--- config.mk ---
export PLATFORM = asap7
export DESIGN_NAME = elevator_scan_controller
export DESIGN_NICKNAME = d
export VERILOG_FILES = /design/src/rtl/elevator_pkg.sv /design/src/rtl/elevator_request_latch.sv /design/src/rtl/elevator_scan_controller.sv
export SDC_FILE = /design/constraint.sdc
export NUM_CORES = 1
export LEC_CHECK = 0
export BUFFER_PORTS_ARGS = -buffer_cell BUFx2_ASAP7_75t_R
export CELL_PAD_IN_SITES_DETAIL_PLACEMENT = 1
export CELL_PAD_IN_SITES_GLOBAL_PLACEMENT = 1
export CORE_UTILIZATION = 45
export CORNER = WC
export CTS_BUF_LIST = BUFx8_ASAP7_75t_R
export CTS_CLUSTER_DIAMETER = 50
export DETAILED_ROUTE_END_ITERATION = 16
export PLACE_DENSITY_LB_ADDON = 0.08
export SYNTH_ARGS = -nofsm -noshare
export SYNTH_HDL_FRONTEND = slang
export SYNTH_SLANG_ARGS = --single-unit
--- constraint.sdc ---
# times in ps, capacitances in fF
create_clock -name clk -period 642 [get_ports clk]
set_clock_uncertainty 5 [all_clocks]
set_input_delay 32.1 -clock clk [delete_from_list [all_inputs] [get_ports clk]]
set_output_delay 32.1 -clock clk [all_outputs]
set_load 2 [all_outputs]
--- src/rtl/elevator_pkg.sv ---
// Shared state/direction encodings and floor-ordering helper for the SCAN elevator controller.
// Pure declarations: no latency or backpressure of its own.
package elevator_pkg;

    localparam logic [1:0] ST_IDLE = 2'd0;
    localparam logic [1:0] ST_MOVE = 2'd1;
    localparam logic [1:0] ST_OPEN = 2'd2;

    localparam logic [1:0] DIR_NONE = 2'd0;
    localparam logic [1:0] DIR_UP   = 2'd1;
    localparam logic [1:0] DIR_DOWN = 2'd2;

    // True when floor idx lies strictly past base when travelling in dir.
    function automatic logic beyond(input logic [31:0] idx, input logic [31:0] base,
                                    input logic [1:0] dir);
        case (dir)
            DIR_UP:   return idx > base;
            DIR_DOWN: return idx < base;
            default:  return 1'b0;
        endcase
    endfunction

endpackage

--- src/rtl/elevator_request_latch.sv ---
// Holds car/hall requests and reduces them to above/below/here flags relative to the car floor.
// Press-to-pending is 1 clock; set beats clear, and blocked presses are reported instead of latched.
module elevator_request_latch
    import elevator_pkg::*;
#(
    parameter int NUM_FLOORS = 4,
    parameter int FLOOR_W    = $clog2(NUM_FLOORS)
) (
    input  logic                  clk,
    input  logic                  reset,
    input  logic [NUM_FLOORS-1:0] car_call,
    input  logic [NUM_FLOORS-1:0] hall_up,
    input  logic [NUM_FLOORS-1:0] hall_down,
    input  logic [FLOOR_W-1:0]    floor,
    input  logic [NUM_FLOORS-1:0] clr_car,
    input  logic [NUM_FLOORS-1:0] clr_up,
    input  logic [NUM_FLOORS-1:0] clr_down,
    input  logic [NUM_FLOORS-1:0] blk_car,
    input  logic [NUM_FLOORS-1:0] blk_up,
    input  logic [NUM_FLOORS-1:0] blk_down,
    output logic [NUM_FLOORS-1:0] pend_car,
    output logic [NUM_FLOORS-1:0] pend_up,
    output logic [NUM_FLOORS-1:0] pend_down,
    output logic                  blocked_press,
    output logic                  above,
    output logic                  below,
    output logic                  here
);

    // No up call from the top floor, no down call from the bottom floor.
    localparam logic [NUM_FLOORS-1:0] UP_OK   = {1'b0, {(NUM_FLOORS-1){1'b1}}};
    localparam logic [NUM_FLOORS-1:0] DOWN_OK = {{(NUM_FLOORS-1){1'b1}}, 1'b0};

    logic [NUM_FLOORS-1:0] up_in;
    logic [NUM_FLOORS-1:0] down_in;
    logic [NUM_FLOORS-1:0] pend_any;
    logic [NUM_FLOORS-1:0] above_m;
    logic [NUM_FLOORS-1:0] below_m;
    logic [NUM_FLOORS-1:0] here_m;

    assign up_in   = hall_up & UP_OK;
    assign down_in = hall_down & DOWN_OK;

    assign blocked_press = |((car_call & blk_car) | (up_in & blk_up) | (down_in & blk_down));

    always_ff @(posedge clk or negedge reset) begin
        if (!reset) begin
            pend_car  <= '0;
            pend_up   <= '0;
            pend_down <= '0;
        end else begin
            pend_car  <= (pend_car & ~clr_car) | (car_call & ~blk_car);
            pend_up   <= (pend_up & ~clr_up) | (up_in & ~blk_up);
            pend_down <= (pend_down & ~clr_down) | (down_in & ~blk_down);
        end
    end

    always_comb begin
        above_m = '0;
        below_m = '0;
        here_m  = '0;
        for (int i = 0; i < NUM_FLOORS; i++) begin
            above_m[i] = beyond(32'(i), 32'(floor), DIR_UP);
            below_m[i] = beyond(32'(i), 32'(floor), DIR_DOWN);
            here_m[i]  = (32'(i) == 32'(floor));
        end
    end

    assign pend_any = pend_car | pend_up | pend_down;
    assign above    = |(pend_any & above_m);
    assign below    = |(pend_any & below_m);
    assign here     = |(pend_any & here_m);

endmodule

--- src/rtl/elevator_scan_controller.sv ---
// Single-car SCAN elevator: IDLE/MOVE/OPEN FSM with programmable travel and door-dwell timers.
// Requests latch in 1 clock; MOVE takes TRAVEL_CYCLES per floor; door holds open while obstructed.
module elevator_scan_controller
    import elevator_pkg::*;
#(
    parameter int NUM_FLOORS    = 4,
    parameter int FLOOR_W       = $clog2(NUM_FLOORS),
    parameter int DOOR_CYCLES   = 3,
    parameter int TRAVEL_CYCLES = 4,
    parameter int CNT_W         = 8
) (
    input  logic                  clk,
    input  logic                  reset,
    input  logic [NUM_FLOORS-1:0] car_call,
    input  logic [NUM_FLOORS-1:0] hall_up,
    input  logic [NUM_FLOORS-1:0] hall_down,
    input  logic                  door_open_req,
    input  logic                  door_close_req,
    input  logic                  door_sensor,
    output logic                  up,
    output logic                  down,
    output logic [FLOOR_W-1:0]    floor,
    output logic                  door_open,
    output logic [NUM_FLOORS-1:0] pend_car,
    output logic [NUM_FLOORS-1:0] pend_up,
    output logic [NUM_FLOORS-1:0] pend_down
);

    logic [1:0]            state, state_nxt;
    logic [1:0]            dir, dir_nxt;
    logic [CNT_W-1:0]      timer, timer_nxt, timer_inc;
    logic [FLOOR_W-1:0]    floor_nxt, f_next;
    logic [NUM_FLOORS-1:0] floor_oh, f_oh, beyond_m, pend_any;
    logic [NUM_FLOORS-1:0] clr_car, clr_up, clr_down;
    logic [NUM_FLOORS-1:0] blk_car, blk_up, blk_down;
    logic                  above, below, here, blocked_press;
    logic                  travel_done, door_done, beyond_next, at_end, stop, ahead;

    elevator_request_latch #(
        .NUM_FLOORS (NUM_FLOORS),
        .FLOOR_W    (FLOOR_W)
    ) u_latch (
        .clk           (clk),
        .reset         (reset),
        .car_call      (car_call),
        .hall_up       (hall_up),
        .hall_down     (hall_down),
        .floor         (floor),
        .clr_car       (clr_car),
        .clr_up        (clr_up),
        .clr_down      (clr_down),
        .blk_car       (blk_car),
        .blk_up        (blk_up),
        .blk_down      (blk_down),
        .pend_car      (pend_car),
        .pend_up       (pend_up),
        .pend_down     (pend_down),
        .blocked_press (blocked_press),
        .above         (above),
        .below         (below),
        .here          (here)
    );

    assign pend_any    = pend_car | pend_up | pend_down;
    assign timer_inc   = timer + 1'b1;
    assign travel_done = timer_inc >= CNT_W'(TRAVEL_CYCLES);
    assign door_done   = timer_inc >= CNT_W'(DOOR_CYCLES);
    assign f_next      = (dir == DIR_DOWN) ? floor - 1'b1 : floor + 1'b1;

    always_comb begin
        floor_oh = '0;
        f_oh     = '0;
        beyond_m = '0;
        for (int i = 0; i < NUM_FLOORS; i++) begin
            floor_oh[i] = (32'(i) == 32'(floor));
            f_oh[i]     = (32'(i) == 32'(f_next));
            beyond_m[i] = beyond(32'(i), 32'(f_next), dir);
        end
    end

    // Stop test is evaluated against the floor the car is arriving at.
    assign beyond_next = |(pend_any & beyond_m);
    assign at_end      = ((dir == DIR_UP) && (32'(f_next) == 32'(NUM_FLOORS - 1)))
                       || ((dir == DIR_DOWN) && (f_next == '0));
    assign stop        = at_end || !beyond_next || |(pend_car & f_oh)
                       || |(((dir == DIR_UP) ? pend_up : pend_down) & f_oh);
    assign ahead       = ((dir == DIR_UP) && above) || ((dir == DIR_DOWN) && below);

    // While the door is open, presses at this floor in the service direction only extend dwell.
    assign blk_car  = (state == ST_OPEN) ? floor_oh : '0;
    assign blk_up   = ((state == ST_OPEN) && (dir != DIR_DOWN)) ? floor_oh : '0;
    assign blk_down = ((state == ST_OPEN) && (dir != DIR_UP)) ? floor_oh : '0;

    always_comb begin
        state_nxt = state;
        dir_nxt   = dir;
        timer_nxt = timer;
        floor_nxt = floor;
        clr_car   = '0;
        clr_up    = '0;
        clr_down  = '0;
        case (state)
            ST_IDLE: begin
                timer_nxt = '0;
                if (here || door_open_req) begin
                    state_nxt = ST_OPEN;
                    clr_car   = floor_oh;
                    clr_up    = floor_oh;
                    clr_down  = floor_oh;
                end else if (above) begin
                    state_nxt = ST_MOVE;
                    dir_nxt   = DIR_UP;
                end else if (below) begin
                    state_nxt = ST_MOVE;
                    dir_nxt   = DIR_DOWN;
                end
            end
            ST_MOVE: begin
                if (travel_done) begin
                    floor_nxt = f_next;
                    timer_nxt = '0;
                    if (stop) begin
                        state_nxt = ST_OPEN;
                        clr_car   = f_oh;
                        if ((dir == DIR_UP) || !beyond_next)   clr_up   = f_oh;
                        if ((dir == DIR_DOWN) || !beyond_next) clr_down = f_oh;
                    end
                end else begin
                    timer_nxt = timer_inc;
                end
            end
            ST_OPEN: begin
                if (door_sensor || door_open_req || blocked_press) begin
                    timer_nxt = '0;
                end else if (door_done) begin
                    timer_nxt = '0;
                    if (ahead) begin
                        state_nxt = ST_MOVE;
                    end else if (above) begin
                        state_nxt = ST_MOVE;
                        dir_nxt   = DIR_UP;
                    end else if (below) begin
                        state_nxt = ST_MOVE;
                        dir_nxt   = DIR_DOWN;
                    end else begin
                        state_nxt = ST_IDLE;
                        dir_nxt   = DIR_NONE;
                    end
                end else if (door_close_req) begin
                    timer_nxt = CNT_W'(DOOR_CYCLES - 1);
                end else begin
                    timer_nxt = timer_inc;
                end
            end
            default: begin
                state_nxt = ST_IDLE;
                dir_nxt   = DIR_NONE;
                timer_nxt = '0;
            end
        endcase
    end

    always_ff @(posedge clk or negedge reset) begin
        if (!reset) begin
            state <= ST_IDLE;
            dir   <= DIR_NONE;
            timer <= '0;
            floor <= '0;
        end else begin
            state <= state_nxt;
            dir   <= dir_nxt;
            timer <= timer_nxt;
            floor <= floor_nxt;
        end
    end

    assign up        = (state == ST_MOVE) && (dir == DIR_UP);
    assign down      = (state == ST_MOVE) && (dir == DIR_DOWN);
    assign door_open = (state == ST_OPEN);

    ap_motion_door_excl: assert property (@(posedge clk) disable iff (!reset)
        $onehot0({up, down, door_open}));

endmodule

---- After elaboration in Yosys (flattened, before gate mapping) ----
Cells that the tools add are included.
storage, ports and cells
  register bits after elaboration ......... 26
  input port bits ......................... 17
  output and inout port bits .............. 17
  word-level logic and storage cells ...... 152
cells by class
  add/subtract/negate cells ............... 3
  magnitude comparators ................... 14
  equal/unequal tests ..................... 21
  mux-type cells .......................... 46
  bitwise operators ....................... 29
  reduce and logical (&&, ||, !) cells .... 32
operators by type and width
  cell                                                                    number
  4-bit 2-to-1 mux                                                        13
  4-bit bitwise AND                                                       12
  2-bit 2-to-1 mux                                                        16
  8-bit 2-to-1 mux                                                        4
  4-bit bitwise OR                                                        7
  4-bit OR reduction                                                      7
  4-bit NOT                                                               6
  4-bit case mux with 2 select lines                                      3
  8-bit case mux with 2 select lines                                      1
  2-bit inequality test (second input constant)                           6
  2-bit case mux with 3 select lines                                      2
  1-bit logical OR                                                        10
  8-bit by 1-bit adder with 8-bit output (second input constant)          1
  3-bit by 4-bit bitwise AND with 4-bit output                            2
  2-bit equality test (first input constant)                              4
  8-bit by 2-bit >= comparator with 1-bit output (second input constant)  1
  8-bit by 3-bit >= comparator with 1-bit output (second input constant)  1
  2-bit greater-than comparator (first input constant)                    4
  1-bit logical AND                                                       8
  1-bit by 2-bit < comparator with 1-bit output (first input constant)    4
  2-bit equality test (second input constant)                             3
  2-bit logical NOT                                                       3
  6-bit AND reduction                                                     1
  1-bit 2-to-1 mux                                                        5
  15 further kinds                                                        21

---- Depth between registers and ports, before layout ----
Gate-level depths: netlist of the first run.
  depth after elaboration ................. 16
  gate-level depth with buffers ........... 9

---- Modules after synthesis ----
From an unflattened synthesis of the first run, not the netlist that was laid out.
unflattened totals
  cells, all modules ...................... 226
  area total of the unflattened synthesis .. 27.338 µm²
modules (own cells, without submodules)
  module                    times used  cells an instance  area each (µm²)  sequential area each (µm²)
  elevator_scan_controller  1           156                17.744           3.033
  elevator_request_latch    1           70                 9.594            4.549

---- Worst setup path before layout of the first run ----
Ideal clock, no wire load.
  kind .................................... register -> register
  from .................................... register dir[0]
  to ...................................... register u_latch.pend_up[3]
  library setup time ...................... 10.6 ps
  arrival ................................. 482.0 ps
  data required time ...................... 626.4 ps
  path slack .............................. 144.5 ps
  stages on the path, launching flop included .. 10
  buffers on the path ..................... 2
  clock period less this slack ............ 497.5 ps
  path through ............................ DFFASRHQNx1 -> INVx3 -> BUFx6f -> OR4x1 -> OA211x2 -> OA22x2 -> AND4x2 -> OR3x1 -> OA211x2 -> BUFx6f
between the ends
  word-level cells in the longest chain between the ends .. 16
  elaborated cells on any way between the ends .. 45
  classes of those cells .................. 6 x order compare; 7 x eq/ne; 11 x mux; 8 x bitwise; 13 x reduce/logical
ends and longest elaborated chain
  item                                                                           line                                                                                text
  from (decl)                                                                    elevator_scan_controller.sv:30                                                      logic [1:0] dir, dir_nxt;
  from (signal assigned)                                                         elevator_scan_controller.sv:171                                                     dir <= dir_nxt;
  2-bit equality test                                                            elevator_pkg.sv:16, elevator_scan_controller.sv:68, elevator_scan_controller.sv:84
  2-bit 2-to-1 mux                                                               elevator_scan_controller.sv:68                                                      assign f_next = (dir == DIR_DOWN) ? floor - 1'b1 : floor + 1'b1;
  1-bit by 2-bit < comparator with 1-bit output, or another cell as far along    elevator_pkg.sv:18                                                                  DIR_DOWN: return idx < base;
  1-bit case mux with 2 select lines / 1-bit 2-to-1 mux (equally long branches)  elevator_pkg.sv:16                                                                  case (dir)
  4-bit bitwise AND                                                              elevator_scan_controller.sv:82                                                      assign beyond_next = |(pend_any & beyond_m);
  4-bit OR reduction                                                             elevator_scan_controller.sv:82
  1-bit logical NOT                                                              elevator_scan_controller.sv:85, elevator_scan_controller.sv:125
  1-bit logical OR (2 in series)                                                 elevator_scan_controller.sv:85                                                      assign stop = at_end || !beyond_next || |(pend_car & f_oh)
  1-bit logical OR                                                               elevator_scan_controller.sv:86                                                      || |(((dir == DIR_UP) ? pend_up : pend_down) & f_oh);
  4-bit 2-to-1 mux                                                               elevator_scan_controller.sv:122                                                     if (stop) begin
  4-bit 2-to-1 mux                                                               elevator_scan_controller.sv:119                                                     if (travel_done) begin
  4-bit case mux with 2 select lines                                             elevator_scan_controller.sv:102                                                     case (state)
  4-bit NOT                                                                      elevator_request_latch.sv:53                                                        pend_up <= (pend_up & ~clr_up) | (up_in & ~blk_up);
  4-bit bitwise AND                                                              elevator_request_latch.sv:53
  4-bit bitwise OR *                                                             elevator_request_latch.sv:53
  to (signal assigned)                                                           elevator_request_latch.sv:53
  to (decl)                                                                      elevator_request_latch.sv:22                                                        output logic [NUM_FLOORS-1:0] pend_up,
Mark *: on every way between the ends. The rest lies on a longest branch, timed or not.
A chain may end at the register's enable or synchronous reset.

---- Final worst setup path of the first run ----
  from .................................... register floor[0]
  to ...................................... register u_latch.pend_up[2]
between the ends
  word-level cells in the longest chain between the ends .. 16
  elaborated cells on any way between the ends .. 50
  classes of those cells .................. 2 x add/sub; 6 x order compare; 7 x eq/ne; 11 x mux; 9 x bitwise; 15 x reduce/logical
ends and longest elaborated chain
  item                                                                                                          line                                                             text
  from (decl)                                                                                                   elevator_scan_controller.sv:22                                   output logic [FLOOR_W-1:0] floor,
  from (signal assigned)                                                                                        elevator_scan_controller.sv:173                                  floor <= floor_nxt;
  2-bit by 1-bit adder with 2-bit output / 2-bit by 1-bit subtractor with 2-bit output (equally long branches)  elevator_scan_controller.sv:68
  2-bit 2-to-1 mux                                                                                              elevator_scan_controller.sv:68
  1-bit by 2-bit < comparator with 1-bit output, or another cell as far along                                   elevator_pkg.sv:18
  1-bit case mux with 2 select lines / 1-bit 2-to-1 mux (equally long branches)                                 elevator_pkg.sv:16
  4-bit bitwise AND                                                                                             elevator_scan_controller.sv:82
  4-bit OR reduction                                                                                            elevator_scan_controller.sv:82
  1-bit logical NOT                                                                                             elevator_scan_controller.sv:85, elevator_scan_controller.sv:125
  1-bit logical OR (2 in series)                                                                                elevator_scan_controller.sv:85
  1-bit logical OR                                                                                              elevator_scan_controller.sv:86
  4-bit 2-to-1 mux                                                                                              elevator_scan_controller.sv:122
  4-bit 2-to-1 mux                                                                                              elevator_scan_controller.sv:119
  4-bit case mux with 2 select lines                                                                            elevator_scan_controller.sv:102
  4-bit NOT                                                                                                     elevator_request_latch.sv:53
  4-bit bitwise AND                                                                                             elevator_request_latch.sv:53
  4-bit bitwise OR *                                                                                            elevator_request_latch.sv:53
Marked as above.

==> reports/metrics.yaml, run 1 <==
status: "finished clean"
p_leak_nw: 352.2
synth_warnings: 1
synth_area_um2: 27.66
setup_violations: 0
rsz0062_at_grt: "false"
timing_hold_violations_final: 0
ir_worst_vdd_mv: 1.348
dp_hpwl_um: 557.2
drv_cap: 0
coreArea_um2: 58.79
cp.required_ps: 694
synth_top_area_share: 0.2741
synth_area_leaders: "DFFASRHQNx1, AND2x2, NAND2x1"
syn_avg_cell_area_um2: 0.1235
slowest_delay_ps: 134
path_max_fanout: 14
clkSlewWorstSetupHoldPaths_ps: 24
ant_nets: 0
place_ws_ps: 97.25
io_buffers: 31
ys.flop_type: "DFFASRHQNx1"
end_kind: "flop"
grt_pass1_vias: 2242
min_period_ps: 548.8
clock_latency_ps: 64
final_common_cell: "BUFx2"
drt-pass1-iter-count: 3
yosysTopAreaCell: "DFFASRHQNx1"
synthCells: 224
drc: 0
power_density_mw_per_mm2: 5489
gp_congestion: 0.5567
cts-root-buf: "BUFx8"
drtIter0Drc: 69
wl_m2_um: 292
initial_core_util: 0.4705
m3_length_um: 345
path_cells: "BUFx2 -> NAND2x1 -> AO33x2 -> AO221x1 -> AND4x2 -> OR4x1 -> AO32x1"
finalCritPeriodShare: 0.8548
cp.arrival_ps: 601
cts_sinks: 20
rr_startpoint: "floor[0]"
hp-class: "in -> async"
drv_slew: 0
dieHeight_um: 9.839
power_mw: 0.1750
clk_path_buf_depth: 2
die-area_um2: 96.81
worst_pin_slew_ps: 144.1
crit_start: "floor[0]"
m4_length_um: 53
cts_tree: "built"
ioPinCount: 34
cts-htree-levels: 1
drive_gt1_frac: 0.3934
timing.setup.tns_ps: 0
num_vias: 2350
crit_family: "compound AO/OA/AOI/OAI gates"
drt_wl_total_um: 710
ys_seq_area_frac: 0.2741
diodes: 0
crit_type: "reg -> reg"
relSlewSlack: 0.5497
cp-start-kind: "flop"
final_cell_mix: "BUFx2, INVx1, AND2x2"
nFillCells: 442
vias_per_cell: 7.165
num_rows: 28
synth_cell_types: 37
critical-path-slowest-cell: "DFFASRHQNx1"
max_freq_mhz: 1822
fin_ws_ps: 93.25
grt_max_degree: 21
layout.nets: 290
worst-path-buf-inv: 1
grt_usage: 0.09102
grt_pass1_wl_um: 1124
area_growth_pct: 15.29
chipWidth_um: 9.839
synthArstFlopShare: 1.000
ys_ff_latch: 20
cts_buffers: 3
detail_route.wl_per_cell_um: 2.165
overflow: 0
## cells in the mapped netlist (6+ instances only)
master        n
DFFASRHQNx1  20
BUFx3         9
BUFx6f        6
OR3x1         8
OA21x2       12
AND2x2       21
NAND2x1      20
INVx1        23
AND3x1       14
AO21x1       11
AO32x1       11
## state kept, by name, summed over array words and instances (netlist names)
register,cells
u_latch.pend_up,4
timer,2
state,2
dir,2
floor,2
u_latch.pend_down,4
u_latch.pend_car,4
## layer usage
layer,track usage,vias to the layer above,part of all wire
M6,0,0,0
M7,0,-,0
M5,0.02298,0,0.027
M3,0.1874,142,0.49
M1,-,870,-
M4,0.01498,23,0.075
M2,0.2145,1315,0.41
## cell type report
type	instances	area, um2	area share
clock buffer	4	0.6998	0.02195
timing repair buffer	44	3.208	0.1006
inverter	28	1.341	0.04207
sequential	20	7.582	0.2378
tie	20	0.8748	0.02743
multi-input combinational	156	16.55	0.5190
tap	56	1.633	0.05121
## worst register-to-register path: cells and delay by family (launching register included)
kind            cells  stage delay (ps)
compound gates      3              173
flops               1              134
buf+inv             1               87
simple gates        3              142
## report_power, final
group | internal [mW] | total, mW | leakage, nW | switching [mW]
logic | 0.0470 | 0.106 | 288 | 0.0585
clock network | 0.0165 | 0.0262 | 13.2 | 0.00966
registers | 0.0329 | 0.0431 | 51.1 | 0.0101
total | 0.0964 | 0.175 | 352 | 0.0783
## logic make-up after synthesis
kind of cell    after synthesis  synth area share
xor+xnor                      2           0.01212
other cells                   1          0.001581
flops                        20            0.2741
buf+inv                      47            0.1260
simple gates                 94            0.3258
compound gates               60            0.2604
## stage by stage
step | hold slack [ps] | utilization | cell area, um2 | cells
2_1_floorplan | -1.148 | - | 28.49 | 243
3_3_place_gp | 57.89 | 0.5193 | 30.53 | 315
6_report | 6.558 | 0.5424 | 31.89 | 328
4_1_cts | 7.237 | 0.5424 | 31.89 | 328
3_5_place_dp | 58.11 | 0.5193 | 30.53 | 315
5_1_grt | 9.799 | 0.5424 | 31.89 | 328
## path summary, 6_finish.rpt
kind,endpoint,slack (ps),cells past startpoint
setup / recovery,u_latch.pend_up[2],93,7
hold / removal,u_latch.pend_down[1],7,2
setup reg to reg,u_latch.pend_up[2],93,7
hold reg to reg,timer[0],108,1
max in group asynchronous,dir[1],594,2
min in group clk,u_latch.pend_up[1],20,3
## what timing repair did
action,CTS,global route
hold buffers,9,0
hold endpoints to repair,28,0
setup buffers,0,0
resized for setup,0,0
No activity file was read; power rests on OpenSTA's default activity.
==> run 2: changes to the inputs <==
--- a/config.mk
+++ b/config.mk
@@ -16,2 +16,3 @@
 export PLACE_DENSITY_LB_ADDON = 0.08
+export REMOVE_ABC_BUFFERS = 1
 export SYNTH_ARGS = -nofsm -noshare
==> constraint.sdc (replaced) <==
# times in ps, capacitances in fF
create_clock -name clk -period 642 [get_ports clk]
set_clock_uncertainty 5 [all_clocks]
set_input_delay 192.6 -clock clk [delete_from_list [all_inputs] [get_ports clk]]
set_output_delay 192.6 -clock clk [all_outputs]
set_load 2 [all_outputs]
==> run 2 against run 1 <==
Net effect: cell count decreased by 2.4%; sequential share of layout area increased by 0.44 points; global-route usage shrank 0.083 points; worst hold slack better by 100 ps; sequential power is essentially flat; die area stayed put; fmax down 4.7%; register-to-register slack about the same; worst setup slack got worse by 27 ps; largest power group unchanged.
==> reports/metrics.yaml, run 2 (synthesis results as in run 1) <==
clkSlewWorstSetupHoldPaths_ps: 24  # about the same
status: "finished clean"  # unchanged
die-area_um2: 96.81  # unchanged
final_cell_mix: "BUFx2, INVx1, AND2x2"  # unchanged
reg.largest.list: "u_latch.pend_car (4), u_latch.pend_down (4), u_latch.pend_up (4)"  # unchanged
drv_slew: 0  # unchanged
max_freq_mhz: 1738  # was 1822 MHz
chipWidth_um: 9.839  # unchanged
timing_hold_violations_final: 0  # unchanged
worst_pin_slew_ps: 144.4  # was 144.1 ps
clock_latency_ps: 64  # about the same
num_vias: 2292  # was 2350
drc: 0  # unchanged
nFillCells: 453  # was 442
coreArea_um2: 58.79  # unchanged
path_max_fanout: 8  # was 14
drt_wl_total_um: 701  # was 710 um
rsz0062_at_grt: "false"  # unchanged
timing.setup.tns_ps: 0  # unchanged
io_buffers: 31  # unchanged
ir_worst_vdd_mv: 1.356  # was 1.348 mV
r2r_slack_ps: 92  # was 93 ps
diodes: 0  # unchanged
num_rows: 28  # unchanged
r2r_cells: 7  # unchanged
drive_gt1_frac: 0.3750  # was 0.3934
dieHeight_um: 9.839  # unchanged
grt_pass1_vias: 2217  # was 2242
power_density_mw_per_mm2: 5570  # was 5489 mW/mm2
endpoint: "down"  # was u_latch.pend_up[2]
cts-htree-levels: 1  # unchanged
drt-pass1-iter-count: 4  # was 3
drtIter0Drc: 39  # was 69
place_ws_ps: 90.51  # was 97.25 ps
ant_nets: 0  # unchanged
ctsHoldBuffers: 0  # was 9
hp-class: "reg -> reg"  # was in -> async
power_mw: 0.1744  # was 0.1750 mW
r2r_end: "dir[0]"  # was u_latch.pend_up[2]
area_growth_pct: 13.18  # was 15.29%
grt_usage: 0.09019  # was 0.09102
gp_congestion: 0.5340  # was 0.5567
crit_start: "dir[1]"  # was floor[0]
cts_buffers: 3  # unchanged
p_leak_nw: 345.6  # was 352.2 nW
cts-root-buf: "BUFx8"  # unchanged
cp.arrival_ps: 378  # was 601 ps
finalCritPeriodShare: 0.8965  # was 0.8548
fin_ws_ps: 66.48  # was 93.25 ps
cts_tree: "built"  # unchanged
min_period_ps: 575.5  # was 548.8 ps
layout.nets: 282  # was 290
dp_hpwl_um: 562.2  # was 557.2 um
grt_pass1_wl_um: 1115  # was 1124 um
rr_startpoint: "floor[0]"  # unchanged
setup_violations: 0  # unchanged
crit_type: "reg -> out"  # was reg -> reg
vias_per_cell: 7.163  # was 7.165
cp.required_ps: 444  # was 694 ps
cts_setup_buffers: 0  # unchanged
cp-start-kind: "flop"  # unchanged
finalCoreUtilization: 0.5325  # was 0.5424
cts_sinks: 20  # unchanged
clk_path_buf_depth: 2  # unchanged
cts_resized: 0  # unchanged
detail_route.wl_per_cell_um: 2.191  # was 2.165 um
grt_max_degree: 21  # unchanged
ioPinCount: 34  # unchanged
relSlewSlack: 0.5486  # was 0.5497
initial_core_util: 0.4705  # unchanged
overflow: 0  # unchanged
end_kind: "primary output"  # was flop
drv_cap: 0  # unchanged
final_common_cell: "BUFx2"  # unchanged
[run 2: changes by cell type in the layout (fill, tap and decap cells not counted)]
cell | before | now
BUFx2 | 44 | 36
[run 2: worst min path at each step]
stage                  start       end  cells past startpoint
finish              timer[0]  timer[0]                      1
global route        timer[0]  timer[0]                      1
CTS                 timer[0]  timer[0]                      1
detailed placement  timer[0]  timer[0]                      1
global placement    timer[0]  timer[0]                      1
floorplan           timer[0]  timer[0]                      1
[run 2: layer usage]
metal  global-route usage  wire length (um)
M2                 0.2168               280
M6                      0                 0
M7                      0                 0
M4                0.01581                61
M3                 0.1839               344
M5                0.01908                15
[run 2: through the flow]
| step | area [um2] | hold WS (ps) | std cells |
|---|---|---|---|
| floorplan | 26.35 | 102.6 | 224 |
| global placement | 30.60 | 108.3 | 316 |
| detailed placement | 30.60 | 109.5 | 316 |
| finish | 31.30 | 109.6 | 320 |
| global route | 31.30 | 112.3 | 320 |
| CTS | 31.30 | 109.6 | 320 |
[run 2: critical path: stages, from the launching register on]
cell and delay [ps]:
DFFASRHQNx1 132, INVx1 50, AND2x2 59, AND2x2 39, BUFx2 32
[run 2: final cells by class]
class,instances,area [um2],share of cell area
multi-input cells,156,16.55,0.5286
repair buffers,36,2.624,0.08384
well taps,56,1.633,0.05217
inverters,28,1.341,0.04285
clock buffers,4,0.6998,0.02236
tie cells,20,0.8748,0.02795
flip-flops and latches,20,7.582,0.2422
[run 2: where the power goes]
group | internal [mW] | total (mW) | switching (mW)
logic | 0.0465 | 0.105 | 0.0581
clock network | 0.0165 | 0.0263 | 0.00971
registers | 0.0329 | 0.0432 | 0.0103
total | 0.0959 | 0.174 | 0.0781
